$ cat config.mk
export PLATFORM = asap7
export DESIGN_NAME = mem_port_arbiter
export DESIGN_NICKNAME = d
export VERILOG_FILES = /design/src/rtl/mem_port_arbiter.sv
export SDC_FILE = /design/constraint.sdc
export NUM_CORES = 1
export LEC_CHECK = 0
export ABC_AREA = 1
export ABC_CLOCK_PERIOD_IN_PS = 330
export BUFFER_PORTS_ARGS = -buffer_cell BUFx2_ASAP7_75t_R
export CORE_MARGIN = 1
export CORE_UTILIZATION = 53
export CORNER = TC
export DETAILED_ROUTE_END_ITERATION = 8
export GPL_ROUTABILITY_DRIVEN = 0
export PLACE_DENSITY = 0.83
export SLEW_MARGIN = 15
export SYNTH_ARGS = -nofsm -noshare
export SYNTH_HDL_FRONTEND = slang
export SYNTH_SLANG_ARGS = --single-unit
$ cat constraint.sdc
# times in ps, capacitances in fF
create_clock -name CLK -period 330 [get_ports CLK]
set_input_delay 49.5 -clock CLK [delete_from_list [all_inputs] [get_ports CLK]]
set_output_delay 49.5 -clock CLK [all_outputs]
set_load 10 [all_outputs]
$ cat src/rtl/mem_port_arbiter.sv
// Shares one single-ported memory between the MIPS32 fetch port and the load/store port.
// Optional MEM_ARB_FAIR_EN bounds how many data grants may overtake a waiting fetch.
module mem_port_arbiter #(
    parameter int WAIT_CYC   = 1,
    parameter int STREAK_MAX = 4
) (
    input  logic        CLK,
    input  logic        reset,
    input  logic        if_req,
    input  logic [31:0] if_addr,
    output logic [31:0] if_rdata,
    output logic        if_ack,
    input  logic        dm_req,
    input  logic        dm_we,
    input  logic [31:0] dm_addr,
    input  logic [31:0] dm_wdata,
    input  logic [3:0]  dm_be,
    output logic [31:0] dm_rdata,
    output logic        dm_ack,
    output logic        mem_en,
    output logic        mem_we,
    output logic [31:0] mem_addr,
    output logic [31:0] mem_wdata,
    output logic [3:0]  mem_be,
    input  logic [31:0] mem_rdata,
    output logic        owner,
    output logic        busy
);

    typedef enum logic [1:0] {IDLE, ACCESS, RESP} state_t;

    state_t     state, state_nxt;
    logic [3:0] wait_cnt;
    logic       we_q;
    logic       fetch_turn;
    logic       grant_dm;
    logic       grant_if;

    if (WAIT_CYC < 0 || WAIT_CYC > 15 || STREAK_MAX < 1 || STREAK_MAX > 15) begin : g_illegal_params
    end

`ifdef MEM_ARB_FAIR_EN
    // Counts data grants that overtook a waiting fetch; at the limit fetch takes the next slot.
    logic [3:0] streak;

    assign fetch_turn = if_req && (streak == 4'(STREAK_MAX));

    always_ff @(posedge CLK or negedge reset) begin
        if (!reset) begin
            streak <= '0;
        end else if (state == IDLE) begin
            if (grant_if)
                streak <= '0;
            else if (grant_dm)
                streak <= if_req ? streak + 4'd1 : '0;
        end
    end
`else
    assign fetch_turn = 1'b0;
`endif

    assign grant_dm = dm_req && !fetch_turn;
    assign grant_if = if_req && !grant_dm;

    // NOTE: sequential state uses non-blocking assignments so every register samples pre-edge values.
    always_ff @(posedge CLK or negedge reset) begin
        if (!reset) state <= IDLE;
        else        state <= state_nxt;
    end

    // NOTE: default assignment first, so no path through this block can infer a latch.
    always_comb begin
        state_nxt = state;
        case (state)
            IDLE:    if (grant_dm || grant_if) state_nxt = ACCESS;
            ACCESS:  if (wait_cnt == 4'd0)     state_nxt = RESP;
            RESP:    state_nxt = IDLE;
            default: state_nxt = IDLE;
        endcase
    end

    always_comb begin
        mem_en = 1'b0;
        mem_we = 1'b0;
        busy   = 1'b0;
        if_ack = 1'b0;
        dm_ack = 1'b0;
        case (state)
            ACCESS: begin
                mem_en = 1'b1;
                mem_we = owner && we_q;
                busy   = 1'b1;
            end
            RESP: begin
                busy   = 1'b1;
                if_ack = !owner;
                dm_ack = owner;
            end
            default: ;
        endcase
    end

    // Operands are frozen at grant, so requester changes during ACCESS are invisible to memory.
    always_ff @(posedge CLK or negedge reset) begin
        if (!reset) begin
            mem_addr  <= '0;
            mem_wdata <= '0;
            mem_be    <= '0;
            we_q      <= 1'b0;
            owner     <= 1'b0;
            wait_cnt  <= '0;
            if_rdata  <= '0;
            dm_rdata  <= '0;
        end else begin
            case (state)
                IDLE: begin
                    if (grant_dm) begin
                        mem_addr  <= dm_addr;
                        mem_wdata <= dm_wdata;
                        mem_be    <= dm_be;
                        we_q      <= dm_we;
                        owner     <= 1'b1;
                        wait_cnt  <= 4'(WAIT_CYC);
                    end else if (grant_if) begin
                        mem_addr  <= if_addr;
                        mem_be    <= 4'hF;
                        we_q      <= 1'b0;
                        owner     <= 1'b0;
                        wait_cnt  <= 4'(WAIT_CYC);
                    end
                end
                ACCESS: begin
                    if (wait_cnt != 4'd0) begin
                        wait_cnt <= wait_cnt - 4'd1;
                    end else if (owner) begin
                        if (!we_q) dm_rdata <= mem_rdata;
                    end else begin
                        if_rdata <= mem_rdata;
                    end
                end
                default: ;
            endcase
        end
    end

endmodule

# Word level (Yosys, flattened, before mapping)
# Index checks and enable logic that the tools add are counted.
[op_classes]
n_mux = 19
n_reduce_logical = 17
n_addsub = 1
shifts = 0
bitwise = 3
n_eq_ne = 6
div_mod_pow = 0
mul = 0
n_lt_le_gt_ge = 0
[op_table]
columns = ["op", "count"]
rows = [
  ["32-bit 2-to-1 mux", 2],
  ["4-bit 2-to-1 mux", 5],
  ["1-bit 2-to-1 mux", 8],
  ["4-bit one-hot mux with 2 select lines", 1],
  ["2-bit != test (second input constant)", 3],
  ["2-bit AND reduction", 3],
  ["3-bit AND reduction", 2],
  ["4-bit logical NOT", 1],
  ["2-bit 2-to-1 mux", 2],
  ["2-bit one-hot mux with 2 select lines", 1],
  ["4-bit AND reduction", 1],
  ["2-bit nonzero test", 2],
  ["4-bit nonzero test", 1],
  ["4-bit by 1-bit subtractor with 4-bit output (second input constant)", 1],
  ["3-bit != test (second input constant)", 1],
  ["1-bit NOT", 3],
  ["2-bit by 1-bit == test with 1-bit output (second input constant)", 1],
  ["2-bit == test (second input constant)", 1],
  ["1-bit logical AND", 2],
  ["1-bit logical NOT", 2],
  ["2-bit logical NOT", 1],
  ["2-bit OR reduction", 1],
  ["1-bit logical OR", 1],
]
[totals]
ramBits = 0
latch_bits = 0
romBits = 0
register_bits = 140
word_cells = 55
n_memories = 0

# Logic depth before layout (Yosys ltp)
# Gate-level depths: netlist of run 1.
[logic_depth]
word_depth = 5
mapped_depth = 8

# Worst setup path after synthesis of run 1
# OpenSTA, ideal clock, no wires.
[synth_path]
path_type = "register -> register"
start = "register state[1]"
end = "register dm_rdata[0]"
stages_incl_launch_ff = 7
t_arrival_ps = 245.8
path_slack_ps = 58.9
required_ps = 304.7
period_less_slack_ps = 271.1
cell_sequence = "DFFASRHQNx1 INVx2 NOR2x2 NAND2x2 BUFx3 OAI21x1 NAND2x1"
[synth_between]
elab_chain_cells = 2
[synth_lines]
columns = ["item", "line", "source"]
rows = [
  ["start: declaration", "32", "state_t state, state_nxt;"],
  ["start signal: assignment", "68", "else state <= state_nxt;"],
  ["2-bit by 1-bit == test with 1-bit output", "115", "case (state)"],
  ["4-bit AND reduction (no line)", "-", ""],
  ["end signal: assignment", "136", "if (!we_q) dm_rdata <= mem_rdata;"],
  ["end: declaration", "18", "output logic [31:0] dm_rdata,"],
]
# No other way between the ends.
# A chain may end at the register's enable or synchronous reset.

# Worst setup path after layout of run 1
[layout_path]
start = "register state[0]"
end = "output mem_we"
[layout_between]
elab_chain_cells = 2
[layout_lines]
columns = ["item", "line", "source"]
rows = [
  ["2-bit by 1-bit == test with 1-bit output", "88", "case (state)"],
  ["1-bit 2-to-1 mux", "88", ""],
  ["end: declaration", "21", "output logic mem_we,"],
]
# No other way between the ends.

==> flow_summary.toml, run 1 <==
[timing]
slew_violations = 0
finClkSkew_ps = 4.572
slew_headroom_pct = 55.91
hold_slack_ps = 3.778
max_freq_mhz = 3133
worst_pin_slew_ps = 141.1
post-route-period-util_pct = 96.71
rsz0062_at_grt = "no"
tns_ps = 0
setup-violations-final = 0
min_period_ps = 319.1
final_hold_viol_count = 0

[hold_path]
worstHoldEndpoint = "mem_wdata[10]"
worstHoldStart = "dm_wdata[10]"
hold-path-cell-count = 3
min_path_type = "primary input to register"

[power]
swShare_pct = 53.73
power_leakage_uw = 0.09529
switching_power_uw = 2087
p_per_area_nw_per_um2 = 26500
seqPwrFrac_pct = 25.5
pwr-share-comb_pct = 62.6
ir_drop_v = 0.008735
clock_power_share_pct = 12.0
intPower_uw = 1797
finalPower_uw = 3883

[clocking]
clockBufferDepth = 2
insertion_delay_ps = 82
htreeDepth = 4
cts_tree = "built"
numCtsBuffers = 17
cts.clk_slew.worst_paths_ps = 17
cts.repair.resized = 0
cts_sinks = 140
cts_root_buf = "BUFx4"

[finish]
num-nets-final = 1416
area_growth_pct = 35.50
final_cells = 1396
drive_above_1_share_pct = 39.16
num_antenna_cells = 0

[detailed_routing]
routed_wl_um = 2442
vias_per_cell = 5.927
routedWlPerCell_um = 1.749
m3_length_um = 1197
drc = 0
wl_m2_um = 805
drt_iter0_drc = 196
postRouteAntennaNets = 0
route.m4.wl_um = 283
vias = 8274
drt_pass1_iterations = 3

[worst_setup_path]
r2r_cells = 6
r2r-start = "wait_cnt[0]"
r2r_slack_ps = 16
startpoint_type = "register"
path_max_fanout = 7
startpoint = "state[0]"
worstSetupEndpointType = "output pin"
required_ps = 281
timing.rr.end = "if_rdata[17]"
crit_arrival_ps = 270
crit_type = "register to output pin"

[floorplanning]
start_util_pct = 54.04
dieHeight_um = 16.29
fp.coreArea_sq_um = 200.2
rows = 52
die-area_sq_um = 265.2
fp.dieW_um = 16.29
io_pins = 275

[logic_synthesis]
yosysSeqAreaShare_pct = 49.06
synth_warnings = 1
synth_area_sq_um = 108.2
ys_types = 24
synth-seq-cells = 140
syn_inst = 786
postSynthAreaPerCell_sq_um = 0.1376

[global_routing]
grt_pass1_wl_um = 3779
grt_max_degree = 71
grt_overflow_total = 0
grt_pass1_vias = 7889
gr-usage-all-layers_pct = 11.03

[run]
cap_violations = 0

[place]
io_buffer_count = 274
dp_cells = 1275
hpwl_um = 1751

[status]
status = "completed"
-- final cells by class --
cell class | instances | area [sq um]
fill | 981 | 53.58
sequential | 140 | 53.07
multi-input combinational | 395 | 41.95
timing repair buffer | 376 | 28.31
inverter | 209 | 9.200
tie | 140 | 6.124
clock buffer | 20 | 3.791
tap | 104 | 3.033
clock inverter | 12 | 1.094
-- state kept, by name (all words and copies together) (netlist names) --
name       count
dm_rdata      32
if_rdata      32
mem_addr      32
mem_be         4
mem_wdata     32
owner          1
state          2
wait_cnt       4
we_q           1
-- cell families (layout without fill, tap and decap cells) --
| family | Yosys count | count (layout) | share of synthesized area [%] |
|---|---|---|---|
| buf+inv | 250 | 617 | 12.12 |
| flops | 140 | 140 | 49.06 |
| simple gates | 221 | 221 | 21.62 |
| xor+xnor | 1 | 1 | 0.1483 |
| other cells | 1 | 140 | 0.04044 |
| compound gates | 173 | 173 | 17.01 |
-- synth_stat cells --
cell         instances  area share [%]
BUFx12f              3            0.73
NOR2x2               3            0.40
NAND2x2             24             3.2
INVx1              205             8.3
BUFx2               22             1.5
DFFASRHQNx1        140              49
TIEHIx1              1           0.040
AND3x1               4            0.32
AND2x2               1           0.081
NOR2x1              38             3.1
NAND2x1            116             9.4
OAI21x1             68             7.3
OA21x2              65             6.1
NAND3x1             33             4.9
BUFx3               12            0.97
AO22x1               1            0.12
AO21x1              33             2.7
AOI21x1              2            0.22
AOI22x1              4            0.54
NOR3x1               1            0.15
XOR2x2               1            0.15
INVx2                4            0.22
BUFx4f               4            0.43
OR3x1                1           0.081
-- per-stage QoR --
step	util (%)	setup slack (ps)	instance area, sq um
after floorplan	-	58.90	114.2
after global placement	67.53	33.03	135.2
after detailed placement	67.53	28.87	135.2
after CTS	72.76	10.51	145.6
after global routing	73.23	1.848	146.6
final	73.23	10.86	146.6
-- power groups by stage --
stage | logic (uW) | registers [uW] | clock network, uW
after floorplan | 2000 | 987 | 0
after global placement | 2380 | 1000 | 0
final | 2430 | 989 | 465
after detailed placement | 2390 | 1000 | 0
after CTS | 2430 | 989 | 470
after global routing | 2500 | 1000 | 485
-- cells in the final DEF, fill, tap and decap left out --
cell | synthesis | routed
BUFx2 | 22 | 360
INVx1 | 205 | 205
DFFASRHQNx1 | 140 | 140
TIEHIx1 | 1 | 140
NAND2x1 | 116 | 116
OAI21x1 | 68 | 68
OA21x2 | 65 | 65
NOR2x1 | 38 | 38
NAND3x1 | 33 | 33
AO21x1 | 33 | 33
NAND2x2 | 24 | 24
BUFx10 | 0 | 17
BUFx6f | 0 | 9
BUFx3 | 12 | 6
INVx2 | 4 | 4
AND3x1 | 4 | 4
AOI22x1 | 4 | 4
INVx3 | 0 | 4
NOR2x2 | 3 | 3
INVx4 | 0 | 3
INVx5 | 0 | 3
AOI21x1 | 2 | 2
BUFx4 | 0 | 2
INVx6 | 0 | 2
BUFx8 | 0 | 2
XOR2x2 | 1 | 1
NOR3x1 | 1 | 1
AND2x2 | 1 | 1
OR3x1 | 1 | 1
AO22x1 | 1 | 1
-- worst max-delay path by stage --
stage	end	slack (ps)	cells after the start
floorplan	dm_rdata[0]	59	6
global placement	if_rdata[28]	33	6
detailed placement	if_rdata[24]	29	6
CTS	mem_we	11	3
global route	mem_we	2	3
finish	mem_we	11	3
-- routing by layer --
layer  track usage (%)  share of wire (%)
M3               22.73                 49
M7                   0                  0
M2               23.17                 33
M6                   0                  0
M5               4.326                6.4
M4               3.839                 12
-- critical path: stages, from the launching register on --
cell	delay [ps]
DFFASRHQNx1	80
NOR2x2	35
AND3x1	32
BUFx2	38
-- repair_timing --
item / 4_1_cts / 5_1_grt
setup endpoints to repair: 1 / 0
setup buffers: 3 / 0
hold buffers: 73 / 13
hold endpoints to repair: 147 / 17
Note: power is estimated with default switching activity, not from simulation.
==> run 2: changes to the inputs <==
PLACE_DENSITY = 0.92   (was 0.83)
==> run 2 against run 1 <==
  * Cell count is 0.21% lower
  * Flip-flop and latch count stayed put
  * Worst setup slack better by 7.5 ps
  * Register-to-register slack better by 23 ps
  * Critical path type unchanged
==> flow_summary.toml, run 2 (synthesis gave the netlist of run 1 again) <==
[status]
status = "completed"

[detailed_routing]
highest_layer = "M5"
postRouteAntennaNets = 0
drt_iter0_drc = 245
routedWlPerCell_um = 1.804
vias_per_cell = 6.017
wl_m2_um = 772
m3_length_um = 1289
drc = 0
vias = 8382
route.m4.wl_um = 298
routed_wl_um = 2513
drt_pass1_iterations = 2

[floorplanning]
die-area_sq_um = 265.2
dieHeight_um = 16.29
rows = 52
fp.dieW_um = 16.29
start_util_pct = 54.04
io_pins = 275
fp.coreArea_sq_um = 200.2

[clocking]
cts_sinks = 140
cts_root_buf = "BUFx4"
numCtsBuffers = 17
cts_tree = "built"
cts.repair.resized = 0
clockBufferDepth = 2
htreeDepth = 4
cts.clk_slew.worst_paths_ps = 16
insertion_delay_ps = 82

[hold_path]
worstHoldEndpoint = "mem_wdata[22]"
worstHoldStart = "dm_wdata[22]"
min_path_type = "primary input to register"
hold-path-cell-count = 3

[worst_setup_path]
path_cells = "INVx2 > NOR2x2 > AND3x1 > BUFx2"
critPathSlowestCell = "DFFASRHQNx1"
r2r-start = "state[0]"
startpoint_type = "register"
required_ps = 281
path_max_fanout = 7
r2r_slack_ps = 39
crit_type = "register to output pin"
crit_arrival_ps = 262
r2r_cells = 6
timing.rr.end = "mem_wdata[15]"
worstSetupEndpointType = "output pin"
slowest_delay_ps = 63

[place]
place_ws_ps = 57.61
hpwl_um = 1847
io_buffer_count = 274

[finish]
mostFrequentLayoutCells = "BUFx2, INVx1, DFFASRHQNx1, TIEHIx1, NAND2x1"
num_antenna_cells = 0
num-nets-final = 1413
drive_above_1_share_pct = 39.02
fillCellCount = 899
final_common_cell = "BUFx2"
area_growth_pct = 35.35

[global_routing]
grt_pass1_wl_um = 3906
gr-usage-all-layers_pct = 11.37
grt_pass1_vias = 8174
grt_max_degree = 57
grt_overflow_total = 0

[timing]
rsz0062_at_grt = "no"
max_freq_mhz = 3209
post-route-period-util_pct = 94.44
min_period_ps = 311.6
slew_headroom_pct = 55.16
tns_ps = 0
setup-violations-final = 0
finClkSkew_ps = 4.591
worst_slack_ps = 18.36
worst_pin_slew_ps = 143.5
slew_violations = 0
final_hold_viol_count = 0

[power]
power_leakage_uw = 0.09537
ir_drop_v = 0.008950
p_per_area_nw_per_um2 = 26730

[run]
cap_violations = 0
==> run 2: cell types whose count changed in the layout (fill, tap and decap cells not counted), sizes merged <==
cell / previous run / this run
BUF: 396 / 394
INV: 221 / 220
==> run 2: how the worst max path moves through the flow <==
| stage | startpoint | to | slack, ps | cells after the start |
|---|---|---|---|---|
| finish | state[1] | mem_we | 18 | 4 |
| global route | state[1] | mem_we | 8 | 4 |
| CTS | state[1] | mem_we | 17 | 4 |
| detailed placement | wait_cnt[0] | if_rdata[1] | 58 | 6 |
| global placement | state[0] | if_rdata[1] | 61 | 7 |
| floorplan | state[1] | dm_rdata[0] | 59 | 6 |
==> run 2: where the power goes <==
part	internal (uW)	switching, uW
clock network	265	215
logic	672	1770
registers	876	114
total	1810	2100
==> run 2: layout make-up <==
type	count	area (sq um)	share of cell area, %
timing repair buffer	373	28.01	19.13
clock buffer	21	3.995	2.729
multi-input combinational	395	41.95	28.65
tie	140	6.124	4.182
sequential	140	53.07	36.25
clock inverter	11	1.035	0.7070
tap	104	3.033	2.071
inverter	209	9.200	6.284
==> run 2: per-layer routing <==
layer | vias to the layer above | track usage, %
M2 | 4417 | 23.09
M7 | - | 0
M4 | 168 | 3.765
M1 | 3175 | -
M5 | 0 | 4.094
M3 | 622 | 24.52
M6 | 0 | 0
==> run 2: repair_timing <==
action | in CTS | in global routing
setup endpoints to repair | 1 | 0
hold endpoints to repair | 144 | 5
hold buffers | 72 | 5
setup buffers | 4 | 0
==> run 2: worst max-delay path: cells and delay by family (launching register included) <==
family / cells / cell delay [ps]
simple gates: 2 / 58
buf+inv: 2 / 55
flops: 1 / 63
==> run 2: metrics by stage <==
stage	utilization (%)	cell area (sq um)	total power [uW]	cells	hold slack, ps
detailed placement	67.66	135.4	3410	1280	57.57
CTS	72.97	146.0	3913	1388	0.9692
floorplan	-	114.2	2991	925	28.34
finish	73.15	146.4	3913	1393	4.024
global placement	67.66	135.4	3378	1280	56.93
global route	73.15	146.4	4015	1393	0.07641
==> run 3: changes to the inputs <==
CTS_BUF_LIST = BUFx4_ASAP7_75t_R BUFx8_ASAP7_75t_R BUFx16f_ASAP7_75t_R   (was default)
==> run 3 against run 2 <==
  * Core utilization increased by 8.0 points
  * Critical path type unchanged
  * Hold slack worse by 2.7 ps
  * Maximum frequency shrank 3.1%
  * Count of clock-buffer cells in the layout decreased by 1
==> flow_summary.toml, run 3 (synthesis gave the netlist of run 1 again) <==
[status]
status = "completed"

[finish]
final_core_util_pct = 81.10
final_common_cell = "BUFx2"
drive_above_1_share_pct = 46.96
num-nets-final = 1606
final_area_sq_um = 162.3
num_antenna_cells = 0
fillCellCount = 713
mostFrequentLayoutCells = "BUFx2, INVx1, DFFASRHQNx1, TIEHIx1, NAND2x1"
area_growth_pct = 50.07
final_cells = 1586

[detailed_routing]
routedWlPerCell_um = 1.863
drt_pass1_iterations = 4
vias_per_cell = 5.997
drc = 0
routed_wl_um = 2954
postRouteAntennaNets = 0
drt_iter0_drc = 227
vias = 9512

[floorplanning]
rows = 52
start_util_pct = 54.04
fp.dieW_um = 16.29
io_pins = 275
dieHeight_um = 16.29
die-area_sq_um = 265.2
fp.coreArea_sq_um = 200.2

[global_routing]
grt_overflow_total = 0
grt_pass1_wl_um = 4571
grt.m3_usage_pct = 30.80
gr-usage-all-layers_pct = 13.42
busiest_layer = "M3"
grt_util_m4_pct = 4.420
grtUsagem2_pct = 25.92
grt_max_degree = 57
grt_pass1_vias = 9391

[place]
io_buffer_count = 274
dp_cells = 1280
dpl_cell_area_sq_um = 135.4
hpwl_um = 1847

[timing]
worst_pin_slew_ps = 211.7
setup-violations-final = 0
min_period_ps = 321.8
rsz0062_at_grt = "no"
finClkSkew_ps = 6.770
max_freq_mhz = 3108
tns_ps = 0
final_hold_viol_count = 0
slew_violations = 0
slew_headroom_pct = 33.83
post-route-period-util_pct = 97.50

[power]
finalPower_uw = 4217
power_leakage_uw = 0.1120
p_per_area_nw_per_um2 = 25980
ir_drop_v = 0.007901

[clocking]
numCtsBuffers = 17
cts_tree = "built"
insertion_delay_ps = 105
cts.clk_slew.worst_paths_ps = 15
cts_root_buf = "BUFx4"
htreeDepth = 4
clockBufferDepth = 2
cts_sinks = 140

[worst_setup_path]
required_ps = 281
path_max_fanout = 5
crit_arrival_ps = 272
crit_type = "register to output pin"
worstSetupEndpointType = "output pin"
startpoint_type = "register"

[hold_path]
min_path_type = "primary input to register"

[run]
cap_violations = 0
## run 3: cell count changes in the layout (fill, tap and decap cells not counted)
cell,previous run,this run
INVx2,4,5
BUFx4,2,3
BUFx2,351,536
BUFx16f,0,16
BUFx3,14,21
BUFx10,17,0
## run 3: path summary, 6_finish.rpt
path | endpoint | startpoint | cells past startpoint | slack, ps
min in group asynchronous | mem_wdata[13] | reset | 4 | 6
setup reg to reg | mem_wdata[28] | state[0] | 7 | 23
setup / recovery | busy | state[0] | 3 | 8
hold reg to reg | mem_be[2] | mem_be[2] | 1 | 58
max in group asynchronous | mem_addr[17] | reset | 4 | 226
hold / removal | if_rdata[16] | mem_rdata[16] | 5 | 1
## run 3: final cells by class
| class | count | area [sq um] | area share, % |
|---|---|---|---|
| sequential | 140 | 53.07 | 32.69 |
| clock buffer | 20 | 5.686 | 3.503 |
| inverter | 209 | 9.200 | 5.667 |
| tap | 104 | 3.033 | 1.868 |
| tie | 140 | 6.124 | 3.772 |
| clock inverter | 12 | 1.094 | 0.6736 |
| multi-input combinational | 395 | 41.95 | 25.84 |
| timing repair buffer | 566 | 42.18 | 25.98 |
## run 3: critical path, cell delays in order, from the launching register on
cell and delay (ps):
DFFASRHQNx1 70, BUFx3 31, XOR2x2 34, BUFx3 29
## run 3: power breakdown
group	leakage, uW	internal [uW]	switching [uW]	total (uW)
Sequential	0.0247	877	118	995
Clock	0.0102	386	243	629
Combinational	0.0772	767	1830	2590
## run 3: per-layer routing
layer / wire length [um] / part of all wire [%] / vias up
M2: 833 / 28 / 5004
M3: 1616 / 55 / 773
M5: 137 / 4.6 / 0
M7: 0 / 0 / -
M6: 0 / 0 / 0
M1: - / - / 3561
M4: 368 / 12 / 174
## run 3: what timing repair did
action | in CTS | in global routing
resized for setup | 1 | 1
endpoints found under the hold margin | 176 | 1
gates cloned | 0 | 0
hold buffers | 264 | 1
setup endpoints to repair | 5 | 3
setup buffers | 4 | 5
## run 3: stage by stage
step	worst slack, ps	hold slack [ps]
6_report	8.249	1.299
5_1_grt	1.722	0.06399
4_1_cts	0.8536	0.1723
3_5_place_dp	57.61	57.57
3_3_place_gp	60.99	56.93
2_1_floorplan	58.90	28.34
